<file path="src/rtl/instruction_sequencer.sv">
// instruction_sequencer: issues words from a small program memory to the
// Processor's 13-bit instruction input, holding each for HOLD_CYCLES clocks.
// Ports:
//   clk_i, rst_i            clock, synchronous active-high reset
//   prog_we_i/addr_i/data_i program memory write port (accepted in IDLE only)
//   prog_len_i              words to run, latched on an accepted start
//   start_i, abort_i        run request (level, IDLE only) / stop current run
//   instruction_o           sanitised word presented to the Processor
//   issue_o                 pulse in the first cycle of each new word
//   pc_o                    index of the word currently presented
//   busy_o, done_o          run in progress / one-cycle normal completion
module instruction_sequencer #(
  parameter int unsigned PROG_DEPTH  = 16,
  parameter int unsigned HOLD_CYCLES = 10,
  parameter int unsigned AW          = $clog2(PROG_DEPTH)
) (
  input  logic          clk_i,
  input  logic          rst_i,
  input  logic          prog_we_i,
  input  logic [AW-1:0] prog_addr_i,
  input  logic [12:0]   prog_data_i,
  input  logic [AW:0]   prog_len_i,
  input  logic          start_i,
  input  logic          abort_i,
  output logic [12:0]   instruction_o,
  output logic          issue_o,
  output logic [AW-1:0] pc_o,
  output logic          busy_o,
  output logic          done_o
);

  localparam int unsigned LW = AW + 1;
  localparam int unsigned CW = (HOLD_CYCLES > 1) ? $clog2(HOLD_CYCLES) : 1;

  typedef enum logic [1:0] {
    ST_IDLE = 2'd0,
    ST_HOLD = 2'd1,
    ST_DONE = 2'd2
  } state_e;

  state_e        state_q;
  logic [CW-1:0] cnt_q;
  logic [LW-1:0] len_q;
  logic [12:0]   instr_q;
  logic          issue_q;
  logic [AW-1:0] pc_q;
  logic          busy_q;
  logic          done_q;

  logic [12:0]   mem_q [PROG_DEPTH];

  logic [LW-1:0] len_d;
  logic [12:0]   first_word_d;
  logic [12:0]   next_word_d;
  logic          last_word_d;

  // Vector ops carry no operands, so their low 11 bits are forced to zero.
  function automatic logic [12:0] sanitise(input logic [12:0] w);
    return w[12] ? {w[12:11], 11'b0} : w;
  endfunction

  assign len_d        = (prog_len_i > LW'(PROG_DEPTH)) ? LW'(PROG_DEPTH) : prog_len_i;
  assign first_word_d = sanitise(mem_q[0]);
  assign next_word_d  = sanitise(mem_q[pc_q + AW'(1)]);
  assign last_word_d  = (LW'(pc_q) == (len_q - LW'(1)));

  // Program memory: writable only while idle, untouched by reset.
  always_ff @(posedge clk_i) begin
    if (!rst_i && prog_we_i && (state_q == ST_IDLE)) begin
      mem_q[prog_addr_i] <= prog_data_i;
    end
  end

  // Sequencer FSM with registered outputs.
  always_ff @(posedge clk_i) begin
    if (rst_i) begin
      state_q <= ST_IDLE;
      cnt_q   <= '0;
      len_q   <= '0;
      instr_q <= '0;
      issue_q <= 1'b0;
      pc_q    <= '0;
      busy_q  <= 1'b0;
      done_q  <= 1'b0;
    end else begin
      issue_q <= 1'b0;
      done_q  <= 1'b0;
      unique case (state_q)
        ST_IDLE: begin
          if (start_i) begin
            len_q <= len_d;
            if (len_d == '0) begin
              state_q <= ST_DONE;
              done_q  <= 1'b1;
            end else begin
              state_q <= ST_HOLD;
              busy_q  <= 1'b1;
              pc_q    <= '0;
              instr_q <= first_word_d;
              cnt_q   <= CW'(HOLD_CYCLES - 1);
              issue_q <= 1'b1;
            end
          end
        end
        ST_HOLD: begin
          if (abort_i) begin
            state_q <= ST_IDLE;
            busy_q  <= 1'b0;
          end else if (cnt_q != '0) begin
            cnt_q <= cnt_q - CW'(1);
          end else if (!last_word_d) begin
            pc_q    <= pc_q + AW'(1);
            instr_q <= next_word_d;
            cnt_q   <= CW'(HOLD_CYCLES - 1);
            issue_q <= 1'b1;
          end else begin
            state_q <= ST_DONE;
            busy_q  <= 1'b0;
            done_q  <= 1'b1;
          end
        end
        ST_DONE: begin
          state_q <= ST_IDLE;
        end
        default: begin
          state_q <= ST_IDLE;
          busy_q  <= 1'b0;
        end
      endcase
    end
  end

  assign instruction_o = instr_q;
  assign issue_o       = issue_q;
  assign pc_o          = pc_q;
  assign busy_o        = busy_q;
  assign done_o        = done_q;

endmodule

</file>
<file path="config.mk">
export PLATFORM = asap7
export DESIGN_NAME = instruction_sequencer
export DESIGN_NICKNAME = d
export VERILOG_FILES = /design/src/rtl/instruction_sequencer.sv
export SDC_FILE = /design/constraint.sdc
export NUM_CORES = 1
export LEC_CHECK = 0
export BUFFER_PORTS_ARGS = -buffer_cell BUFx2_ASAP7_75t_R
export CELL_PAD_IN_SITES_DETAIL_PLACEMENT = 0
export CELL_PAD_IN_SITES_GLOBAL_PLACEMENT = 1
export CORE_MARGIN = 1.5
export CORE_UTILIZATION = 45
export CORNER = TC
export DETAILED_ROUTE_END_ITERATION = 8
export PLACE_DENSITY = 0.82
export SETUP_SLACK_MARGIN = 5.0
export SLEW_MARGIN = 20
export SYNTH_ARGS = -nofsm -noshare
export SYNTH_HDL_FRONTEND = slang
export SYNTH_SLANG_ARGS = --single-unit
</file>
<file path="constraint.sdc">
# times in ps, capacitances in fF
create_clock -name clk_i -period 293 [get_ports clk_i]
set_input_delay 29.3 -clock clk_i [delete_from_list [all_inputs] [get_ports clk_i]]
set_output_delay 29.3 -clock clk_i [all_outputs]
set_load 2 [all_outputs]
</file>
# Word level (Yosys, flattened, before mapping)

Memory sizes are Yosys's and may differ from the RTL's.
Cells that the tools add are included.

Eq/ne operators: 11
Reduce and logical (&&, ||, !) cells: 12
Bitwise gates (word level): 1
$add $sub $neg: 3
Mux-type cells: 47
Order comparisons: 1

Operators with widths:

| cell                                             | count |
|---|---|
| 2-to-1 mux 13 bit                                | 7 |
| 2-to-1 mux 4 bit                                 | 10 |
| one-hot mux 13 bit (2 select lines)              | 1 |
| 2-to-1 mux 1 bit                                 | 17 |
| one-hot mux 4 bit (2 select lines)               | 2 |
| 2-to-1 mux 2 bit                                 | 5 |
| inequality test 2 bit, second input constant     | 5 |
| AND reduction 5 bit                              | 2 |
| inequality test 3 bit, second input constant     | 3 |
| AND reduction 6 bit                              | 1 |
| == test 4 x 5 -> 1 bit                           | 1 |
| > comparator 5 bit, second input constant        | 1 |
| logical NOT 5 bit                                | 1 |
| 2-to-1 mux 5 bit                                 | 1 |
| subtractor 5 x 1 -> 5 bit, second input constant | 1 |
| adder 4 x 1 -> 4 bit, second input constant      | 1 |
| one-hot mux 1 bit (2 select lines)               | 2 |
| one-hot mux 2 bit (2 select lines)               | 1 |
| nonzero test 4 bit                               | 1 |
| subtractor 4 x 1 -> 4 bit, second input constant | 1 |
| one-hot mux 1 bit (3 select lines)               | 1 |
| AND reduction 3 bit                              | 1 |
| == test 2 x 1 -> 1 bit, second input constant    | 1 |
| == test 2 bit, second input constant             | 1 |
| 6 further kinds                                  | 7 |

Flip-flop bits (word level): 31
Logic and storage cells: 84
Memories kept: 1
Memory bits (writable): 208
Input port bits: 27

Memories:

| name  | words | width | rd ports | clocked after Yosys merged registers in | write ports | RTL line | text |
|---|---|---|---|---|---|---|---|
| mem_q | 16    | 13    | 2        | 0                                       | 1           | 50       | `logic [12:0] mem_q [PROG_DEPTH];` |

# Depth between registers and ports, before layout

Gate-level depths: netlist (run 1).
An unclocked memory read counts as a cell.

Word-level depth: 7
Gate-level depth with buffers: 10

# Worst setup path after synthesis (run 1)

OpenSTA, ideal clock, no wires.

Kind: reg-to-reg
Start: register len_q[2]
End: register pc_q[1], in the netlist pc_o[1]
Path buffers: 1
Clock period less this slack: 316.6 ps
Slack: -23.6 ps
Arrival: 295.9 ps
Cell stages (with the launch flop): 8
Cell sequence: DFFHQNx1 > XNOR2x2 > AND5x1 > NOR3x2 > OR3x2 > BUFx6f > OA211x2 > OAI21x1

Word-level cells in the longest chain between the ends: 4

Ends and longest elaborated chain:

| item                            | RTL line | text |
|---|---|---|
| start, declared                 | 43       | `logic [LW-1:0] len_q;` |
| start signal, assigned          | 91       | `len_q <= len_d;` |
| subtractor 5 x 1 -> 5 bit       | 65       | `assign last_word_d = (LW'(pc_q) == (len_q - LW'(1)));` |
| == test 4 x 5 -> 1 bit          | 65       |  |
| inequality test 2 bit (no line) | -        |  |
| AND reduction 6 bit (no line)   | -        |  |
| end signal, assigned            | 112      | `pc_q <= pc_q + AW'(1);` |
| end, declared                   | 46       | `logic [AW-1:0] pc_q;` |

No other way between the ends.
A chain may end at the register's enable or synchronous reset.

# Final worst setup path (run 1)

Start: register pc_q[1], in the netlist pc_o[1]
End: register instr_q[3], in the netlist instruction_o[3]

Word-level cells in the longest chain between the ends: 7
Elaborated cells between the ends (all ways): 10
Those cells by class: add/sub: 1; eq/ne: 2; mux: 5; reduce/logical: 1; memory: 1

Ends and longest elaborated chain:

| item                                | RTL line | text |
|---|---|---|
| adder 4 x 1 -> 4 bit                | 64       | `assign next_word_d = sanitise(mem_q[pc_q + AW'(1)]);` |
| memory read (16 x 13 bit)           | -        |  |
| 2-to-1 mux 13 bit                   | 59       | `return w[12] ? {w[12:11], 11'b0} : w;` |
| 2-to-1 mux 13 bit                   | 111      | `end else if (!last_word_d) begin` |
| 2-to-1 mux 13 bit                   | 109      | `end else if (cnt_q != '0) begin` |
| 2-to-1 mux 13 bit                   | 106      | `if (abort_i) begin` |
| one-hot mux 13 bit (2 select lines) | 88       | `unique case (state_q)` |
| end signal, assigned                | 99       | `instr_q <= first_word_d;` |
| end signal, assigned                | 113      | `instr_q <= next_word_d;` |
| end, declared                       | 44       | `logic [12:0] instr_q;` |

Several ways; a longest one is shown, not always the timed one. The select of a mux whose other input is x is not followed.

==> metrics, run 1 <==
Final WS setup=-40.5 ps; endpoints failing hold=0; starting density of the core=45.9%; power per cell area=15,800 nW/um^2; reg2reg setup slack=-41 ps; relative max-transition margin=75.5%; GRT Overall Usage=9.32%; drt initial violations=278; GP Congestion=0.575; most frequent cells in the layout=237 x DFFHQNx1, 228 x AO21x1, 225 x NOR2x1; RSZ-0062 raised after global routing=true; Layout Area Growth over Synthesis=16.0%; global route overflow=0; Crit path max-delay family=compound AO/OA/AOI/OAI gates; Hold Path End=busy_o; Post-Syn Area=162 um^2; Power Total=2.96 mW; Slew @ Worst Pin=78.4 ps; Req. time, crit path=383 ps; hold depth=5; maximum operating frequency=3000 MHz; worst path bufs/invs=3; Seq/Total Area, Yosys=43.1%; reg-to-reg endpoint=instruction_o[3]; flops & latches, synth=239; Final setup violation count=28; chip width=22.0 um; Setup TNS=-727 ps; run status=finished with violations; Setup crit start kind=flop; diode count=0; cell mode on critical path=BUFx6f; Reg clk slew, reported paths=16 ps; Antenna Violating Nets Remaining=0; Max Slew Vio Count=0; final instance area=188 um^2; Synth Area per Inst=0.129 um^2; crit path time final=334 ps; Rows=69; Mapped Cells=1,248; vias in the first global route=10,400; worst-skew pair later-pin latency=101 ps; CP Capture Type=flop; # port buffers=46; share of cells above drive strength 1=31.8%; Place WS=-36.0 ps; Worst Reg2Reg Path Length in Cells=9; Syn Nets=1,275; first-pass GRT wire length=5770 um; CTS Buf Count=29; Detailed Route WL=3840 um; total I/O pin count=47; Setup CP Type=flop to flop; Filler Cell Count=1,768; maximum clock insertion buffer count=3; DRT Pass-1 Iters=4; Placement Cell Area=172 um^2; CTS root buffer=BUFx4; drt drc=0; Critical Path AT=424 ps; yosys synthesis warning count=1; Largest stage delay, worst path=70 ps; placed cells=1,428; TritonCTS clock tree=done; worst hold-check path type=input pin to flop; peak supply drop=0.00451 V; hold_sp=abort_i; H-tree lvl count=1; Via density=7.46; static leakage=178 nW; DP HPWL=2560 um; CTS sink cnt=239; final setup skew=8.17 ps; nets@finish=1,427; largest net degree at the start of global routing=31; wire per inst=2.47 um; floorplan core area=352 um^2; fin crit share=114%; max cap viols=0; die span in y=22.0 um; Max Fanout on Critical Path=12; die area=482 um^2; CP max stage cell=DFFHQNx3; worst path cell trace=BUFx6f > BUFx6f > BUFx6f > NAND2x1 > OA211x2 > OR4x1 > AO32x1 > AO32x1 > OA211x2; most common cell after layout, fill and taps aside=DFFHQNx1; FF-to-FF Start=pc_o[1]; Yosys cell types=42; failing checks=negative setup slack; Hold WS=5.71 ps; DR vias=11,600; Layout Cells excl Fill=1,555; fin util=53.3%
## flip-flops by register name, summed over array words and instances, names as in the netlist
signal and count:
cnt_q 4, instruction_o 13, len_q 5, pc_o 4
done_o 1, mem_q 208, issue_o 1, state_q 2
busy_o 1
## Yosys cell counts
master,number,area share [%]
AO21x1,228,12
XOR2x1,1,0.11
OA222x2,2,0.22
AND5x1,1,0.072
OA22x2,17,1.5
AND3x1,47,2.5
OR3x1,7,0.38
INVx1,87,2.4
OR3x2,2,0.13
AOI22x1,1,0.090
AO31x2,1,0.14
NOR3x1,1,0.099
AO22x1,2,0.16
AO211x2,1,0.14
AND4x2,1,0.072
NOR3x2,1,0.18
NOR2x2,1,0.090
XOR2x2,2,0.20
AOI21x1,14,1.0
BUFx6f,3,0.27
DFFHQNx1,239,43
AOI211x1,2,0.22
BUFx2,79,3.6
OA211x2,34,2.5
OAI21x1,5,0.36
AND2x4,1,0.090
OR2x2,8,0.43
AND2x2,44,2.4
AND4x1,7,0.44
OA21x2,48,3.0
AO221x1,3,0.27
AO32x1,37,2.7
OR5x1,3,0.22
OAI22x1,21,1.9
NOR2x1,226,12
BUFx3,13,0.70
OR4x1,20,1.3
BUFx12f,1,0.16
NAND3x1,1,0.099
BUFx4f,4,0.29
NAND2x1,27,1.5
XNOR2x2,5,0.50
## worst reg2reg max path: cells and delay by family (launching register included)
| family | cells | stage delay, ps |
|---|---|---|
| compound gates | 4 | 130 |
| buf+inv | 3 | 77 |
| simple gates | 2 | 47 |
| flops | 1 | 70 |
## power by group
group | total [mW] | leakage (nW) | internal (mW) | switching [mW]
registers | 1.52 | 54.6 | 1.35 | 0.176
clock network | 0.776 | 9.17 | 0.436 | 0.340
logic | 0.662 | 115 | 0.401 | 0.261
total | 2.96 | 178 | 2.18 | 0.778
## timing repair
action,in CTS,in global routing
setup endpoints to repair,37,48
hold buffers,51,4
setup buffers,11,3
resized for setup,43,16
endpoints found under the hold margin,221,7
cloned,8,2
pin swaps,16,15
## kinds of logic (layout without fill, tap and decap cells)
logic type                after synthesis  after routing  synth area share (%)
AOI/OAI and AO/OA                     416            418                  26.5
and+or+nand+nor                       398            398                  22.2
buffers and inverters                 187            354                  7.34
DFF                                   239            239                  43.1
xor gates and xnor gates                8              8                 0.803
## area by class of cell
class | count | area, um^2 | area share (%)
clock buffers | 47 | 6.93 | 3.69
well taps | 138 | 4.02 | 2.15
flip-flops and latches | 239 | 69.7 | 37.2
clock inverters | 1 | 0.0729 | 0.0389
inverters | 87 | 4.01 | 2.14
repair buffers | 219 | 21.7 | 11.6
multi-input cells | 824 | 81.1 | 43.2
## layer usage
layer | part of all wire, % | track usage (%) | vias to the layer above | routed length, um
M7 | 0 | 0 | - | 0
M6 | 0 | 0 | 0 | 0
M5 | 2.2 | 1.56 | 0 | 86
M4 | 8.7 | 1.85 | 78 | 334
M3 | 51 | 20.1 | 583 | 1950
M2 | 38 | 21.3 | 6349 | 1460
M1 | - | - | 4585 | -
## worst max-delay path by stage
stage            start                end  slack [ps]  depth (start not counted)
2_1_floorplan  pc_o[1]            pc_o[1]         -13                          9
3_3_place_gp   pc_o[1]   instruction_o[3]         -37                          8
3_5_place_dp   pc_o[1]   instruction_o[2]         -36                          8
4_1_cts        pc_o[1]  instruction_o[10]         -35                          9
5_1_grt        pc_o[1]  instruction_o[10]         -45                          9
6_report       pc_o[1]   instruction_o[3]         -41                          9
Power figures use the tool's default switching activity.
==> run 2: changes to the inputs <==
--- a/config.mk
+++ b/config.mk
@@ -8,6 +8,7 @@
 export BUFFER_PORTS_ARGS = -buffer_cell BUFx2_ASAP7_75t_R
 export CELL_PAD_IN_SITES_DETAIL_PLACEMENT = 0
 export CELL_PAD_IN_SITES_GLOBAL_PLACEMENT = 1
+export CORE_ASPECT_RATIO = 0.6
 export CORE_MARGIN = 1.5
 export CORE_UTILIZATION = 45
 export CORNER = TC
==> metrics, run 2 (synthesis results as in run 1) <==
Largest stage delay, worst path=78 ps (+8 ps); fin util=52.1% (-1.1 points); hold depth=4 (-1); maximum clock insertion buffer count=3 (unchanged); Filler Cell Count=1,767 (-0.057%); static leakage=173 nW (-2.9%); worst hold-check path type=input pin to flop; DP HPWL=2780 um (+8.4%); Final setup violation count=27 (-3.6%); most common cell after layout, fill and taps aside=DFFHQNx1; largest net degree at the start of global routing=31 (unchanged); Setup crit start kind=flop; die span in y=17.7 um (-19%); Place WS=-41.7 ps (-5.68 ps); fin crit share=115% (+0.90 points); relative max-transition margin=73.8% (-1.7 points); Setup CP Type=flop to flop; Rows=53 (-23%); CP Capture Type=flop; crit path time final=336 ps (+2.65 ps); share of cells above drive strength 1=29.0% (-2.8 points); DR vias=11,900 (+2.4%); Placement Cell Area=171 um^2 (-0.29%); Reg clk slew, reported paths=18 ps (+2 ps); Antenna Violating Nets Remaining=0 (unchanged); most frequent cells in the layout=236 x DFFHQNx1, 228 x AO21x1, 225 x NOR2x1; Layout Area Growth over Synthesis=12.6%; diode count=0 (unchanged); worst-skew pair later-pin latency=85 ps (-16 ps); max FFs per register=208 (unchanged); FF-to-FF Start=pc_o[1]; Crit path max-delay family=compound AO/OA/AOI/OAI gates; final setup skew=7.87 ps (-0.297 ps); Critical Path AT=413 ps (-11 ps); Max Fanout on Critical Path=14 (+2); hold_sp=abort_i; die area=486 um^2 (+0.77%); RSZ-0062 raised after global routing=true; H-tree lvl count=1 (unchanged); final instance area=182 um^2 (-2.9%); drt initial violations=320 (+15%); reg-to-reg endpoint=instruction_o[10]; maximum operating frequency=2970 MHz (-0.79%); Detailed Route WL=4030 um (+5.2%); failing checks=negative setup slack; cell mode on critical path=AO32x1; register with the most flip-flops=mem_q; TritonCTS clock tree=done; total I/O pin count=47 (unchanged); Via density=8.12 (+8.9%); CTS root buffer=BUFx8; global route overflow=0 (unchanged); starting density of the core=46.3% (+0.37 points); GRT Overall Usage=9.38% (+0.064 points); CTS Buf Count=14 (-52%); Max Slew Vio Count=0 (unchanged); max cap viols=0 (unchanged); vias in the first global route=9,860 (-4.8%); worst path cell trace=INVx1 > BUFx6f > AND3x1 > OR4x1 > AO32x1 > AO32x1 > OA211x2; reg2reg setup slack=-43 ps (-3 ps); power per cell area=15,700 nW/um^2 (-0.47%); floorplan core area=349 um^2 (-0.80%); Slew @ Worst Pin=83.8 ps (+5.32 ps); first-pass GRT wire length=5790 um (+0.35%); drt drc=0 (unchanged); CTS sink cnt=239 (unchanged); Hold Path End=busy_o; DRT Pass-1 Iters=4 (unchanged); chip width=27.5 um (+25%); wire per inst=2.76 um (+12%); run status=finished with violations; Final WS setup=-43.2 ps (-2.65 ps); worst path bufs/invs=2 (-1); Worst Reg2Reg Path Length in Cells=7 (-2); CP max stage cell=DFFHQNx3; # port buffers=46 (unchanged); Req. time, crit path=370 ps (-14 ps); GP Congestion=0.581 (+1.2%); nets@finish=1,379 (-3.4%); peak supply drop=0.00503 V (+12%); endpoints failing hold=0 (unchanged)
[run 2: layout make-up]
type	count	area (um^2)	area share [%]
multi-input combinational	825	81.4	44.7
tap	106	3.09	1.70
clock inverter	2	0.219	0.120
sequential	239	69.8	38.3
timing repair buffer	185	19.0	10.4
inverter	87	3.89	2.14
clock buffer	19	4.75	2.61
[run 2: per-stage QoR]
stage	cells	power (mW)	TNS [ps]	hold slack, ps
global route	1463	2.93	-952	3.24
global placement	1397	2.18	-741	53.3
floorplan	1248	2.09	-137	24.0
finish	1463	2.86	-769	3.13
detailed placement	1397	2.19	-763	53.4
CTS	1454	2.85	-729	0.946
[run 2: worst max path at each step]
| stage | startpoint | endpoint | slack (ps) | depth (start not counted) |
|---|---|---|---|---|
| floorplan | pc_o[1] | pc_o[1] | -13 | 9 |
| global placement | pc_o[1] | instruction_o[10] | -41 | 8 |
| detailed placement | pc_o[1] | instruction_o[10] | -42 | 8 |
| CTS | pc_o[1] | instruction_o[1] | -36 | 8 |
| global route | pc_o[1] | instruction_o[3] | -46 | 8 |
| finish | pc_o[1] | instruction_o[10] | -43 | 7 |
[run 2: power breakdown]
part	switching, mW	internal [mW]	total, mW
clock network	0.337	0.340	0.677
registers	0.181	1.34	1.52
logic	0.265	0.395	0.660
[run 2: tightest hold or removal path: cells and delay by family]
| family | cells | cell delay (ps) |
|---|---|---|
| AO/OA/AOI/OAI | 1 | 22 |
| buffers and inverters | 1 | 17 |
| AND/OR/NAND/NOR | 2 | 32 |
[run 2: layer usage]
layer	wire length, um	vias to the layer above	global-route usage (%)	part of all wire (%)
M1	-	4478	-	-
M2	1820	6431	27.0	45
M3	1500	903	14.1	37
M4	647	65	4.19	16
M5	67	0	1.15	1.7
M6	0	0	0	0
M7	0	-	0	0
[run 2: timing repair]
item / in CTS / in global routing
gates cloned: 6 / 3
endpoints found under the hold margin: 159 / 3
hold buffers: 23 / 3
pin swaps: 20 / 15
gates resized for setup: 20 / 26
endpoints found under the setup margin: 45 / 73
setup buffers: 7 / 3
